==> src/rtl/clock_period_monitor.sv <==
// Measures the period of an asynchronous clock-like input in clk cycles and reports lock/fault status.
// Latency: outputs update on the clk edge that processes a synchronized rising edge. No backpressure.
// Status outputs are level signals and period_valid is a single-cycle pulse.
module clock_period_monitor #(
    parameter int CLK_FREQUENCY   = 100_000_000,
    parameter int EXPECTED_PERIOD = 10,
    parameter int TOLERANCE       = 1,
    parameter int LOCK_COUNT      = 4,
    parameter int TIMEOUT         = 64,
    parameter int COUNTER_WIDTH   = 16
) (
    input  logic                     clk,
    input  logic                     rstb,
    input  logic                     enable,
    input  logic                     mon_in,
    output logic [COUNTER_WIDTH-1:0] period_value,
    output logic                     period_valid,
    output logic                     locked,
    output logic                     fault
);

    localparam int GW   = $clog2(LOCK_COUNT + 1);
    localparam int LO_I = (EXPECTED_PERIOD > TOLERANCE) ? EXPECTED_PERIOD - TOLERANCE : 0;
    localparam int HI_I = EXPECTED_PERIOD + TOLERANCE;

    localparam logic [COUNTER_WIDTH-1:0] LO_BOUND  = LO_I[COUNTER_WIDTH-1:0];
    localparam logic [COUNTER_WIDTH-1:0] HI_BOUND  = HI_I[COUNTER_WIDTH-1:0];
    localparam logic [COUNTER_WIDTH-1:0] TMO_COUNT = TIMEOUT[COUNTER_WIDTH-1:0];
    localparam logic [GW-1:0]            LOCK_N    = LOCK_COUNT[GW-1:0];

    // A misconfigured instance (timeout not above the good window or not representable) stays idle.
    localparam logic CFG_OK = (CLK_FREQUENCY > 0) && (TIMEOUT > HI_I) &&
                              (longint'(TIMEOUT) < (longint'(1) << COUNTER_WIDTH));

    typedef enum logic [1:0] {IDLE, ACQUIRE, MEASURE, LOCKED} state_t;

    state_t                   state, state_nxt;
    logic [COUNTER_WIDTH-1:0] cnt, cnt_nxt;
    logic [GW-1:0]            good_cnt, good_nxt, good_inc;
    logic [COUNTER_WIDTH-1:0] pv_nxt;
    logic                     pvld_nxt, locked_nxt, fault_nxt;
    logic                     sync1, sync2, sync_d;
    logic                     mon_rise, run_en, in_range;

    // Synchronizer is deliberately outside the enable domain so edges are not lost across enable toggles.
    always_ff @(posedge clk or negedge rstb) begin
        if (!rstb) begin
            sync1  <= 1'b0;
            sync2  <= 1'b0;
            sync_d <= 1'b0;
        end else begin
            sync1  <= mon_in;
            sync2  <= sync1;
            sync_d <= sync2;
        end
    end

    assign mon_rise = sync2 & ~sync_d;
    assign run_en   = enable & CFG_OK;
    assign in_range = (cnt >= LO_BOUND) && (cnt <= HI_BOUND);
    assign good_inc = (good_cnt == LOCK_N) ? LOCK_N : good_cnt + GW'(1);

    always_comb begin
        state_nxt  = state;
        cnt_nxt    = cnt;
        good_nxt   = good_cnt;
        pv_nxt     = period_value;
        pvld_nxt   = 1'b0;
        locked_nxt = locked;
        fault_nxt  = fault;
        if (!run_en) begin
            state_nxt  = IDLE;
            cnt_nxt    = '0;
            good_nxt   = '0;
            pv_nxt     = '0;
            locked_nxt = 1'b0;
            fault_nxt  = 1'b0;
        end else begin
            case (state)
                IDLE: state_nxt = ACQUIRE;
                ACQUIRE: begin
                    if (mon_rise) begin
                        cnt_nxt   = COUNTER_WIDTH'(1);
                        state_nxt = MEASURE;
                    end
                end
                MEASURE, LOCKED: begin
                    // An edge arriving exactly at the timeout count is measured, not timed out.
                    if (mon_rise) begin
                        pv_nxt   = cnt;
                        pvld_nxt = 1'b1;
                        cnt_nxt  = COUNTER_WIDTH'(1);
                        if (in_range) begin
                            good_nxt = good_inc;
                            if (good_inc == LOCK_N) begin
                                locked_nxt = 1'b1;
                                state_nxt  = LOCKED;
                            end
                        end else begin
                            good_nxt   = '0;
                            fault_nxt  = 1'b1;
                            locked_nxt = 1'b0;
                            state_nxt  = MEASURE;
                        end
                    end else if (cnt == TMO_COUNT) begin
                        good_nxt   = '0;
                        fault_nxt  = 1'b1;
                        locked_nxt = 1'b0;
                        state_nxt  = ACQUIRE;
                    end else begin
                        cnt_nxt = cnt + COUNTER_WIDTH'(1);
                    end
                end
                default: state_nxt = IDLE;
            endcase
        end
    end

    always_ff @(posedge clk or negedge rstb) begin
        if (!rstb) begin
            state        <= IDLE;
            cnt          <= '0;
            good_cnt     <= '0;
            period_value <= '0;
            period_valid <= 1'b0;
            locked       <= 1'b0;
            fault        <= 1'b0;
        end else begin
            state        <= state_nxt;
            cnt          <= cnt_nxt;
            good_cnt     <= good_nxt;
            period_value <= pv_nxt;
            period_valid <= pvld_nxt;
            locked       <= locked_nxt;
            fault        <= fault_nxt;
        end
    end

endmodule

==> config.mk <==
export PLATFORM = ihp-sg13g2
export DESIGN_NAME = clock_period_monitor
export DESIGN_NICKNAME = d
export VERILOG_FILES = /design/src/rtl/clock_period_monitor.sv
export SDC_FILE = /design/constraint.sdc
export NUM_CORES = 1
export LEC_CHECK = 0
export ABC_AREA = 1
export BUFFER_PORTS_ARGS = -buffer_cell sg13g2_buf_2
export CORE_MARGIN = 20
export CORE_UTILIZATION = 57
export DETAILED_ROUTE_END_ITERATION = 8
export PLACE_DENSITY_LB_ADDON = 0.12
export SLEW_MARGIN = 20
export SYNTH_ARGS = -nofsm -noshare
export SYNTH_HDL_FRONTEND = slang
export SYNTH_SLANG_ARGS = --single-unit
==> constraint.sdc <==
create_clock -name clk -period 1.3 [get_ports clk]
set_input_delay 0.065 -clock clk [delete_from_list [all_inputs] [get_ports clk]]
set_output_delay 0.065 -clock clk [all_outputs]
set_load 0.02 [all_outputs]
* After elaboration in Yosys (flattened, before gate mapping)
Cells that the tools add are included.
Widths: inputs -> output; s select.
** Word-level totals
- Register bits :: 43
- Logic and storage cells :: 76
** Cells by class
- $add $sub $neg :: 2
- $lt $le $gt $ge :: 2
- Eq/ne operators :: 16
- Muxes and demuxes :: 35
- Bitwise operators :: 2
- Reduce and logical (&&, ||, !) cells :: 9
** Operator list (number)
- $mux 16 :: 7
- $pmux 16 s2 :: 1
- $mux 3 :: 6
- $add 16x1->16 const B :: 1
- $eq 16x7->1 const B :: 1
- $ge 16x4->1 const B :: 1
- $le 16x4->1 const B :: 1
- $mux 1 :: 14
- $mux 2 :: 6
- $reduce_and 3->1 :: 4
- $ne 4x4->1 const B :: 2
- $eq 3x3->1 const B :: 2
- $ne 3x1->1 const B :: 2
- $ne 3x3->1 const B :: 2
- $pmux 2 s3 :: 1
- $ne 5x5->1 const B :: 1
- $eq 2x2->1 const B :: 2
- $ne 2x1->1 const B :: 2
- $ne 4x3->1 const B :: 1
- $reduce_and 2->1 :: 2
- $add 3x1->3 const B :: 1
- $eq 2x1->1 const B :: 1
- $logic_not 2->1 :: 1
- $reduce_or 2->1 :: 1
- other kinds (3) :: 3

* Logic depth before layout (Yosys ltp)
Gate-level depths: netlist of the first run.
- Depth after elaboration :: 8
- Depth in mapped cells :: 11
- Gate-level depth less buffers :: 11

* Worst setup path after synthesis of the first run
OpenSTA, ideal clock, no wires.
- Kind :: reg2reg
- From :: register cnt[0]
- To :: register cnt[15]
- Arrival :: 1.099 ns
- Data required time :: 1.181 ns
- Setup slack :: 0.082 ns
- Cell stages (with the launch flop) :: 12
- Buffers on the path :: 0
- Clock period less this slack :: 1.218 ns
- Cells stage by stage :: dfrbpq_1 > nand2_2 > nor2_2 > nand3_1 > nor3_2 > nand3_1 > nor2_1 > nand3_1 > nand2_1 > nand2_1 > nand2_1 > nand2_1
** Between the ends
- Longest elaborated chain between the ends :: 5
- Elaborated cells on any way between the ends :: 8
- Those cells by class :: add/sub (1); eq/ne (2); mux (4); reduce/logical (1)
** RTL lines
- start: declaration :: line 38 : logic [COUNTER_WIDTH-1:0] cnt, cnt_nxt;
- start signal: assignment :: line 130 : cnt <= cnt_nxt;
- $add 16x1->16 :: line 111 : cnt_nxt = cnt + COUNTER_WIDTH'(1);
- $mux 16 :: line 105 : end else if (cnt == TMO_COUNT) begin
- $mux 16 :: line 89 : if (mon_rise) begin
- $pmux 16 s2 :: line 79 : case (state)
- $mux 16 :: line 71 : if (!run_en) begin
Parallel ways exist; a longest one is shown, timed or not. The select of a mux whose other input is x is not followed.
A chain may end at the register's enable or synchronous reset.

* Worst setup path in the final report of the first run
- From :: register cnt[6]
- To :: register cnt[15]
Same word-level chain as after synthesis.

==> load_flow_metrics.sql, run 1 <==
INSERT INTO impl_metrics (metric_group, metric, value, unit) VALUES
('clocking', 'cts_made_buffers', '9', ''),
('timing', 'hold_viol', '0', ''),
('power', 'p_comb_frac', '0.123', ''),
('timing', 'relSlewSlack', '0.8991', ''),
('power', 'seq_power_share', '0.679', ''),
('setup_path', 'worstPathMaxFanout', '3', ''),
('clocking', 'clock_path_buffers', '2', ''),
('setup_path', 'worst-endpoint-required', '1410', 'ps'),
('drt', 'dr_total_vias', '1837', ''),
('setup_path', 'worstPathArrival', '1370', 'ps'),
('finish', 'proportion_of_layout_cells_with_a_drive_suffix_above_1', '0.2405', ''),
('timing', 'fmax', '0.7959', 'GHz'),
('placement', 'routabilityCongestion', '0.4941', ''),
('clocking', 'numClockSinks', '43', ''),
('finish', 'antenna_cells', '0', ''),
('setup_path', 'crit_reg_reg_endpoint', 'cnt[15]', ''),
('yosys', 'synth_area_per_cell', '15.80', 'um^2'),
('yosys', 'mapped_nets', '237', ''),
('setup_path', 'cp-startpoint', 'cnt[6]', ''),
('drt', 'dr.first_iter.drc_count', '89', ''),
('clocking', 'clkTransAtPathRegs', '50', 'ps'),
('run', 'drv_cap', '0', ''),
('setup_path', 'timing.reg2reg.setup_slack', '40', 'ps'),
('yosys', 'synth_seq_area_share', '0.5722', ''),
('floorplanning', 'design.die.area', '14490', 'um^2'),
('power', 'power.share.clock', '0.198', ''),
('hold_path', 'holdCritPathClass', 'in -> async', ''),
('yosys', 'number_of_instances_in_the_synthesized_netlist', '233', ''),
('floorplanning', 'tap_cells', '0', ''),
('drt', 'dr.pass1.iters', '4', ''),
('floorplanning', 'floorplan.rows', '20', ''),
('power', 'vdd_ir_drop_max', '6.189', 'mV'),
('drt', 'drtAntennaViolNets', '0', ''),
('timing', 'post_route_minimum_period', '1257', 'ps'),
('yosys', 'synth_largest_area_cell', 'dfrbpq_1', ''),
('timing', 'setup_violations', '0', ''),
('timing', 'transition_time_at_the_pin_with_the_least_slew_margin', '253.0', 'ps'),
('floorplanning', 'initial_utilization', '0.6075', ''),
('placement', 'detailedPlacementHpwl', '4928', 'um'),
('setup_path', 'ff2ff_path_depth', '10', ''),
('global_route', 'grt_max_degree', '9', ''),
('power', 'power_switching_share', '0.1921', ''),
('drt', 'wire_per_inst', '20.81', 'um'),
('global_route', 'grt_pass1_wl', '10600', 'um'),
('floorplanning', 'boundary_pins', '23', ''),
('power', 'power.density', '619.4', 'nW/um^2'),
('power', 'net_load_switching_power', '537.0', 'uW'),
('setup_path', 'cp-end-kind', 'register', ''),
('run_status', 'outcome', 'finished, final reports clean', ''),
('finish', 'mostFrequentLayoutCell', 'o21ai_1', ''),
('power', 'power', '2796', 'uW'),
('yosys', 'ys.warnings.count', '1', ''),
('yosys', 'synth.cell_area', '3681', 'um^2'),
('clocking', 'tritoncts_clock_tree', 'built', ''),
('drt', 'drc', '0', ''),
('timing', 'final-max-slew-violation-count', '0', ''),
('power', 'leakagePower', '0.1254', 'uW'),
('setup_path', 'timing.critical_path.to', 'cnt[15]', ''),
('timing', 'pins_over_their_fanout_limit', '0', ''),
('timing', 'final.setup_skew', '6.633', 'ps'),
('timing', 'fin_setup_tns', '0', 'ps'),
('finish', 'nets', '317', ''),
('drt', 'vias_per_cell', '5.813', ''),
('finish', 'layout_area_growth_over_synthesis', '22.62', '%'),
('setup_path', 'critical_path_start_type', 'register', ''),
('clocking', 'clk_root_buffer_cell', 'buf_4', ''),
('global_route', 'global_route.overflow_total', '0', ''),
('placement', 'buffer_ports.inserted', '22', ''),
('floorplanning', 'die_width', '120.4', 'um'),
('global_route', 'gr-usage-all-layers', '0.06601', ''),
('yosys', 'synth_top_area_frac', '0.5722', '');
==> power by group through the flow <==
stage | clock, uW | sequential [uW] | combinational [uW]
after CTS | 566 | 1900 | 302
after floorplan | 0 | 1920 | 182
after global routing | 615 | 1900 | 378
final | 553 | 1900 | 345
after global placement | 0 | 1920 | 280
after detailed placement | 0 | 1920 | 284
==> state kept, by name, summed over array words and instances (netlist names) <==
signal / flops
sync_d: 1
locked: 1
state: 2
sync2: 1
fault: 1
cnt: 16
period_value: 16
good_cnt: 3
sync1: 1
period_valid: 1
==> worst max-delay path, cell delays in order (launching register included) <==
cell and delay, ps:
dfrbpq_2 200, nor2b_2 110, nand3_1 130, nor3_2 100
nand3_1 180, nor2_2 100, nand3_1 110, nand2_1 50
nand2_1 60, nand2_2 40, nand2_2 50
==> timing repair <==
item	CTS	global route
resized for setup	12	24
setup endpoints to repair	19	23
hold endpoints to repair	1	0
hold buffers	1	0
setup buffers	9	7
cloned	0	0
pin swaps	7	13
==> final cells by class <==
class	instances	area [um^2]
clock buffers	9	130.6
clock inverters	5	27.22
fillers	261	1546
inverters	36	214.1
multi-input cells	149	1386
flip-flops and latches	43	2123
repair buffers	74	633.2
==> how the worst min path moves through the flow <==
stage / slack, ps / depth (start not counted) / to
global placement: 160 / 1 / sync1
floorplan: 100 / 0 / sync1
finish: 30 / 1 / period_value[2]
CTS: 20 / 1 / period_value[2]
global route: 9 / 1 / period_value[2]
detailed placement: 160 / 1 / sync1
==> synth_stat cells <==
| master | count |
|---|---|
| inv_1 | 36 |
| buf_2 | 1 |
| buf_8 | 1 |
| a21oi_2 | 1 |
| and2_1 | 2 |
| a21oi_1 | 7 |
| nand3_1 | 15 |
| nor2b_2 | 1 |
| nand3b_1 | 2 |
| dfrbpq_1 | 43 |
| nor3_1 | 5 |
| nor2_2 | 3 |
| nand4_1 | 3 |
| xnor2_1 | 2 |
| nor4_1 | 1 |
| nand2_2 | 1 |
| nor2b_1 | 2 |
| nand2_1 | 30 |
| nor2_1 | 12 |
| nor3_2 | 1 |
| o21ai_1 | 59 |
| buf_1 | 3 |
| nand2b_1 | 2 |
==> cells by family after synthesis <==
logic type	synth area share
AOI/OAI and AO/OA	0.1666
and+or+nand+nor	0.1853
buffers and inverters	0.06801
DFF	0.5722
xor gates and xnor gates	0.007886
==> layer usage <==
layer / track usage / wire length [um] / up-vias
Metal1: - / - / 973
Metal2: 0.1704 / 3453 / 820
Metal3: 0.1022 / 2917 / 44
Metal4: 0 / 204 / 0
Metal5: 0 / 0 / -
==> through the flow <==
| step | instances | area [um^2] | hold WS, ps | worst slack (ps) | util |
|---|---|---|---|---|---|
| global placement | 285 | 4093 | 155.8 | 43.41 | 0.6754 |
| finish | 316 | 4514 | 26.66 | 43.49 | 0.7449 |
| CTS | 309 | 4385 | 20.33 | -1.978 | 0.7237 |
| detailed placement | 285 | 4093 | 157.3 | -50.01 | 0.6754 |
| global route | 316 | 4514 | 9.235 | -60.06 | 0.7449 |
| floorplan | 233 | 3681 | 97.23 | 82.20 | - |
(Power assumes the default switching activity.)
==> run 2, diff against run 1 <==
--- a/config.mk
+++ b/config.mk
@@ -7,10 +7,12 @@
 export LEC_CHECK = 0
 export ABC_AREA = 1
 export BUFFER_PORTS_ARGS = -buffer_cell sg13g2_buf_2
+export CELL_PAD_IN_SITES_DETAIL_PLACEMENT = 0
+export CELL_PAD_IN_SITES_GLOBAL_PLACEMENT = 2
 export CORE_MARGIN = 20
-export CORE_UTILIZATION = 57
+export CORE_UTILIZATION = 30
 export DETAILED_ROUTE_END_ITERATION = 8
-export PLACE_DENSITY_LB_ADDON = 0.12
+export PLACE_DENSITY = 0.68
 export SLEW_MARGIN = 20
 export SYNTH_ARGS = -nofsm -noshare
 export SYNTH_HDL_FRONTEND = slang
==> load_flow_metrics.sql, run 2 (same netlist as run 1, synthesis figures left out) <==
INSERT INTO impl_metrics (metric_group, metric, value, unit) VALUES
('clocking', 'clock_tree.htree_level_count', '3', ''),
('floorplanning', 'die_width', '150.8', 'um'),
('clocking', 'cts_made_buffers', '9', ''),
('finish', 'mostFrequentLayoutCells', 'o21ai_1 (59), buf_1 (42), inv_1 (38)', ''),
('global_route', 'gr-usage-all-layers', '0.04332', ''),
('placement', 'detailedPlacementHpwl', '5282', 'um'),
('timing', 'transition_time_at_the_pin_with_the_least_slew_margin', '242.6', 'ps'),
('timing', 'layout_worst_path_cycle_share', '0.9769', ''),
('drt', 'drc', '0', ''),
('timing', 'fin_hold_ws', '35.93', 'ps'),
('timing', 'fin_setup_tns', '0', 'ps'),
('floorplanning', 'initial_utilization', '0.3151', ''),
('setup_path', 'worstPathMaxFanout', '3', ''),
('timing', 'hold_viol', '0', ''),
('finish', 'layout_area_growth_over_synthesis', '20.80', '%'),
('finish', 'nets', '313', ''),
('clocking', 'worstSkewPairLatency', '230', 'ps'),
('setup_path', 'timing.critical_path.cells', 'nand2_2 > nor2_2 > nand3_1 > nor3_2 > nand3_1 > nor3_1 > nand3_1 > nand2_1 > nand2_1 > nand2_1', ''),
('placement', 'buffer_ports.inserted', '22', ''),
('timing', 'setup_violations', '0', ''),
('run', 'drv_cap', '0', ''),
('timing', 'relSlewSlack', '0.9032', ''),
('setup_path', 'critical_path_start_type', 'register', ''),
('power', 'power.density', '630.6', 'nW/um^2'),
('clocking', 'clk_root_buffer_cell', 'buf_4', ''),
('drt', 'drtAntennaViolNets', '0', ''),
('setup_path', 'max_stage_delay', '200', 'ps'),
('power', 'leakagePower', '0.4652', 'uW'),
('setup_path', 'cp-end-kind', 'register', ''),
('finish', 'final_cells', '312', ''),
('clocking', 'clkTransAtPathRegs', '50', 'ps'),
('setup_path', 'timing.setup.critical_path_class', 'reg -> reg', ''),
('finish', 'proportion_of_layout_cells_with_a_drive_suffix_above_1', '0.2019', ''),
('finish', 'biggestRegsByFlops', 'cnt (16), period_value (16), good_cnt (3)', ''),
('setup_path', 'critical-path-slowest-cell', 'dfrbpq_2', ''),
('clocking', 'numClockSinks', '43', ''),
('floorplanning', 'tap_cells', '0', ''),
('timing', 'pins_over_their_fanout_limit', '0', ''),
('finish', 'mostFrequentLayoutCell', 'o21ai_1', ''),
('clocking', 'tritoncts_clock_tree', 'built', ''),
('run_status', 'outcome', 'finished, final reports clean', ''),
('timing', 'post_route_minimum_period', '1270', 'ps'),
('clocking', 'clock_path_buffers', '2', ''),
('drt', 'dr.pass1.iters', '4', ''),
('global_route', 'first_global_vias', '1820', ''),
('floorplanning', 'floorplan.rows', '28', ''),
('floorplanning', 'design.die.area', '22730', 'um^2'),
('drt', 'wire_per_inst', '21.97', 'um'),
('floorplanning', 'boundary_pins', '23', ''),
('timing', 'final-max-slew-violation-count', '0', ''),
('drt', 'wl', '6856', 'um'),
('floorplanning', 'core', '11680', 'um^2'),
('floorplanning', 'vertical_die_dimension', '150.8', 'um'),
('finish', 'antenna_cells', '0', ''),
('power', 'vdd_ir_drop_max', '8.719', 'mV'),
('timing', 'rsz_0062_raised_after_global_routing', 'yes', ''),
('placement', 'dp_cell_count', '289', ''),
('drt', 'vias_per_cell', '5.410', ''),
('setup_path', 'worstPathArrival', '1390', 'ps'),
('drt', 'dr_total_vias', '1688', ''),
('placement', 'routabilityCongestion', '0.4824', ''),
('drt', 'dr.first_iter.drc_count', '48', ''),
('finish', 'postLayoutCellArea', '4447', 'um^2'),
('global_route', 'antenna_violations_before_repair', '0', ''),
('setup_path', 'worst-endpoint-required', '1420', 'ps'),
('global_route', 'grt_max_degree', '9', ''),
('hold_path', 'holdCritPathClass', 'in -> reg', ''),
('timing', 'final.setup_skew', '4.887', 'ps'),
('global_route', 'global_route.overflow_total', '0', ''),
('placement', 'place_area', '4115', 'um^2'),
('timing', 'fmax', '0.7874', 'GHz'),
('global_route', 'grt_pass1_wl', '10760', 'um');
run 2: cell count changes in the layout (fill, tap and decap cells not counted), moves of 2 or more:
cell	change
inv_1	+5
nand2_1	+5
nand2_2	-5
inv_2	-4
buf_1	-2
buf_2	-2
run 2: layout make-up:
class / instances / area [um^2]
Fill cell: 775 / 7238
Clock inverter: 5 / 27.22
Sequential cell: 43 / 2121
Clock buffer: 9 / 130.6
Multi-Input combinational cell: 149 / 1366
Timing Repair Buffer: 70 / 600.6
Inverter: 36 / 201.4
run 2: stage by stage:
step	util	power (uW)	setup WS (ps)
after floorplan	-	2101	82.20
after global placement	0.3522	2218	-50.16
after detailed placement	0.3522	2214	-57.58
after CTS	0.3693	2794	37.48
after global routing	0.3806	2932	-136.9
final	0.3806	2804	30.07
run 2: repair_timing:
item	in CTS	in global routing
setup endpoints to repair	21	23
gates resized for setup	1	24
pin swaps	1	11
hold buffers	1	0
endpoints found under the hold margin	1	0
setup buffers	1	7
run 2: worst paths after layout:
path	cells after the start	slack (ps)	end	from
worst min register to register	0	200	sync2	sync1
worst min-delay path	3	40	cnt[0]	enable
min in group asynchronous	1	80	cnt[1]	rstb
max in group asynchronous	3	830	period_value[7]	rstb
worst max-delay path	10	30	cnt[15]	cnt[1]
worst max register to register	10	30	cnt[15]	cnt[1]
run 2: critical path, delay by kind of cell (launching register included):
family,cells,cell delay [ps]
flops,1,200
simple gates,10,940
run 2: power by group:
part	internal (uW)	total [uW]	switching, uW
logic	118	332	215
registers	1870	1900	32.2
clock network	266	572	306
total	2250	2800	553
run 2: layer usage:
metal	share of wire	track usage	vias up	wire [um]
Metal5	0	0	-	0
Metal4	0.0038	0	0	26
Metal3	0.50	0.07775	4	3399
Metal2	0.50	0.09740	720	3430
Metal1	-	-	964	-
==> run 3, diff against run 2 <==
--- a/config.mk
+++ b/config.mk
@@ -5,14 +5,13 @@
 export SDC_FILE = /design/constraint.sdc
 export NUM_CORES = 1
 export LEC_CHECK = 0
-export ABC_AREA = 1
 export BUFFER_PORTS_ARGS = -buffer_cell sg13g2_buf_2
 export CELL_PAD_IN_SITES_DETAIL_PLACEMENT = 0
 export CELL_PAD_IN_SITES_GLOBAL_PLACEMENT = 2
 export CORE_MARGIN = 20
 export CORE_UTILIZATION = 30
 export DETAILED_ROUTE_END_ITERATION = 8
-export PLACE_DENSITY = 0.68
+export PLACE_DENSITY = 0.66
 export SLEW_MARGIN = 20
 export SYNTH_ARGS = -nofsm -noshare
 export SYNTH_HDL_FRONTEND = slang
==> load_flow_metrics.sql, run 3 <==
INSERT INTO impl_metrics (metric_group, metric, value, unit) VALUES
('timing', 'relSlewSlack', '0.9089', ''),
('global_route', 'antenna_violations_before_repair', '0', ''),
('finish', 'postLayoutCellArea', '4385', 'um^2'),
('setup_path', 'ff2ff_path_depth', '6', ''),
('global_route', 'first_global_vias', '1851', ''),
('global_route', 'global_route.overflow_total', '0', ''),
('setup_path', 'worstPathArrival', '1270', 'ps'),
('clocking', 'cts_made_buffers', '9', ''),
('timing', 'setup_violations', '0', ''),
('yosys', 'synth_seq_area_share', '0.5474', ''),
('timing', 'fmax', '0.8552', 'GHz'),
('drt', 'dr.first_iter.drc_count', '28', ''),
('drt', 'vias_per_cell', '5.885', ''),
('hold_path', 'holdCritPathClass', 'in -> reg', ''),
('run', 'drv_cap', '0', ''),
('clocking', 'clock_tree.htree_level_count', '3', ''),
('yosys', 'top_count_cell_post_synth', 'dfrbpq_1', ''),
('yosys', 'number_of_instances_in_the_synthesized_netlist', '226', ''),
('yosys', 'synth_top_area_frac', '0.5474', ''),
('hold_path', 'min_from', 'enable', ''),
('drt', 'drtAntennaViolNets', '0', ''),
('run_status', 'outcome', 'finished, final reports clean', ''),
('placement', 'detailedPlacementHpwl', '5330', 'um'),
('yosys', 'yosys.area_share.simple', '0.2504', ''),
('yosys', 'mapped_nets', '230', ''),
('clocking', 'clkTransAtPathRegs', '50', 'ps'),
('global_route', 'grt_max_degree', '9', ''),
('yosys', 'ys.warnings.count', '1', ''),
('timing', 'pins_over_their_fanout_limit', '0', ''),
('floorplanning', 'core', '12370', 'um^2'),
('drt', 'wl', '6859', 'um'),
('clocking', 'worstSkewPairLatency', '220', 'ps'),
('finish', 'mostFrequentLayoutCells', 'dfrbpq_1 (43), buf_1 (30), a21oi_1 (27), buf_2 (27), nand2_1 (25)', ''),
('floorplanning', 'tap_cells', '0', ''),
('setup_path', 'worst-endpoint-required', '1400', 'ps'),
('setup_path', 'critical_path_start_type', 'register', ''),
('yosys', 'synth_largest_area_cell', 'dfrbpq_1', ''),
('global_route', 'gr-usage-all-layers', '0.04210', ''),
('power', 'vdd_ir_drop_max', '5.834', 'mV'),
('floorplanning', 'vertical_die_dimension', '153.3', 'um'),
('floorplanning', 'die_width', '153.3', 'um'),
('setup_path', 'timing.reg2reg.setup_slack', '130', 'ps'),
('timing', 'transition_time_at_the_pin_with_the_least_slew_margin', '228.4', 'ps'),
('placement', 'buffer_ports.inserted', '22', ''),
('placement', 'routabilityCongestion', '0.4602', ''),
('finish', 'antenna_cells', '0', ''),
('yosys', 'synthXorXnorAreaFrac', '0.04903', ''),
('floorplanning', 'initial_utilization', '0.3112', ''),
('drt', 'drc', '0', ''),
('yosys', 'synth_commonest_cells', 'dfrbpq_1 (43), a21oi_1 (27), nand2_1 (25)', ''),
('clocking', 'clock_path_buffers', '2', ''),
('finish', 'layout_area_growth_over_synthesis', '13.96', '%'),
('timing', 'post_route_minimum_period', '1169', 'ps'),
('yosys', 'synth_area_per_cell', '17.03', 'um^2'),
('power', 'power.density', '563.2', 'nW/um^2'),
('yosys', 'synth_compound_area_frac', '0.1136', ''),
('yosys', 'yosys-mux-area-fraction', '0', ''),
('timing', 'hold_viol', '0', ''),
('finish', 'proportion_of_layout_cells_with_a_drive_suffix_above_1', '0.1573', ''),
('setup_path', 'worstPathMaxFanout', '8', ''),
('yosys', 'synth.ff_latch_count', '43', ''),
('power', 'leakagePower', '0.5048', 'uW'),
('placement', 'place_area', '4209', 'um^2'),
('hold_path', 'timing.hold.worst_path_depth', '3', ''),
('yosys', 'synth_flop_cell', 'dfrbpq_1', ''),
('yosys', 'synth.area.top_cells', 'dfrbpq_1 (55%), a21oi_1 (6.4%), nand2_1 (4.7%)', ''),
('setup_path', 'critical_path.reg2reg.startpoint', 'cnt[3]', ''),
('finish', 'nets', '287', ''),
('drt', 'wire_per_inst', '23.98', 'um'),
('timing', 'fin_setup_tns', '0', 'ps'),
('setup_path', 'timing.setup.critical_path_class', 'reg -> reg', ''),
('setup_path', 'cp-end-kind', 'register', ''),
('drt', 'dr_total_vias', '1683', ''),
('drt', 'dr.pass1.iters', '3', ''),
('setup_path', 'crit_reg_reg_endpoint', 'cnt[14]', ''),
('clocking', 'numClockSinks', '43', ''),
('timing', 'final-max-slew-violation-count', '0', ''),
('floorplanning', 'design.die.area', '23490', 'um^2'),
('floorplanning', 'floorplan.rows', '29', ''),
('finish', 'fillers', '844', ''),
('clocking', 'clk_root_buffer_cell', 'buf_4', ''),
('yosys', 'largest_family_of_logic_cells_by_synthesized_area', 'simple AND/OR/NAND/NOR gates', ''),
('global_route', 'grt_pass1_wl', '11260', 'um'),
('placement', 'dp_cell_count', '271', ''),
('finish', 'final_cells', '286', ''),
('floorplanning', 'boundary_pins', '23', ''),
('hold_path', 'holdPathEnd', 'state[0]', ''),
('yosys', 'synth.cell_area', '3848', 'um^2'),
('clocking', 'tritoncts_clock_tree', 'built', ''),
('timing', 'rsz_0062_raised_after_global_routing', 'no', ''),
('timing', 'final.setup_skew', '5.024', 'ps'),
('setup_path', 'cp-startpoint', 'cnt[3]', ''),
('timing', 'layout_worst_path_cycle_share', '0.8995', ''),
('yosys', 'synth.distinct_cells', '27', ''),
('finish', 'mostFrequentLayoutCell', 'dfrbpq_1', ''),
('finish', 'biggestRegsByFlops', 'cnt (16), period_value (16), good_cnt (3)', '');
[run 3: changes by cell type in the layout (fill, tap and decap cells not counted), moves of 12 or more]
cell	before	now
a21oi_1	6	27
inv_1	38	12
o21ai_1	59	14
nor2_1	8	23
buf_1	42	30
[run 3: worst max path at each step]
stage | to | slack (ps) | cells after the start
2_1_floorplan | cnt[13] | 290 | 6
3_3_place_gp | state[0] | 140 | 5
3_5_place_dp | period_value[10] | 110 | 6
4_1_cts | period_value[10] | 100 | 6
5_1_grt | state[0] | 30 | 5
6_report | cnt[14] | 130 | 6
[run 3: metrics by stage]
stage	power, uW	hold slack (ps)	setup slack (ps)	utilization
after detailed placement	1923	157.8	109.4	0.3404
final	2470	44.26	130.7	0.3547
after CTS	2497	32.44	98.00	0.3545
after global placement	1923	157.5	143.8	0.3398
after floorplan	1871	97.23	290.1	-
after global routing	2562	42.89	32.58	0.3547
[run 3: cell type report]
| type | instances | area (um^2) | area share |
|---|---|---|---|
| Clock inverter | 5 | 27.22 | 0.006206 |
| Sequential cell | 43 | 2107 | 0.4803 |
| Clock buffer | 9 | 130.6 | 0.02979 |
| Inverter | 7 | 38.10 | 0.008688 |
| Timing Repair Buffer | 59 | 493.5 | 0.1125 |
| Multi-Input combinational cell | 163 | 1589 | 0.3624 |
[run 3: critical path: stages, from the launching register on]
cell and delay, ps:
dfrbpq_1 270, and4_1 200, nand3_1 80, buf_1 170
nor4_2 170, xnor2_1 120, nor2_1 40
[run 3: timing repair]
action,CTS,global route
setup buffers,0,0
gates resized for setup,0,1
endpoints found under the hold margin,1,0
hold buffers,1,0
setup endpoints to repair,0,1
[run 3: routing by layer]
| layer | up-vias | global-route usage | routed length, um |
|---|---|---|---|
| Metal5 | - | 0 | 0 |
| Metal4 | 0 | 0 | 39 |
| Metal3 | 4 | 0.06963 | 3155 |
| Metal2 | 754 | 0.1025 | 3664 |
| Metal1 | 925 | - | - |
[run 3: kinds of logic (layout without fill, tap and decap cells)]
logic type                after synthesis  in the layout
AOI/OAI and AO/OA                      46             46
xor gates and xnor gates               13             13
buffers and inverters                  20             80
DFF                                    43             43
and+or+nand+nor                       104            104
[run 3: power by group]
group	internal [uW]	switching (uW)	total, uW
combinational	32.4	69.3	102
sequential	1790	5.28	1800
clock	266	303	570
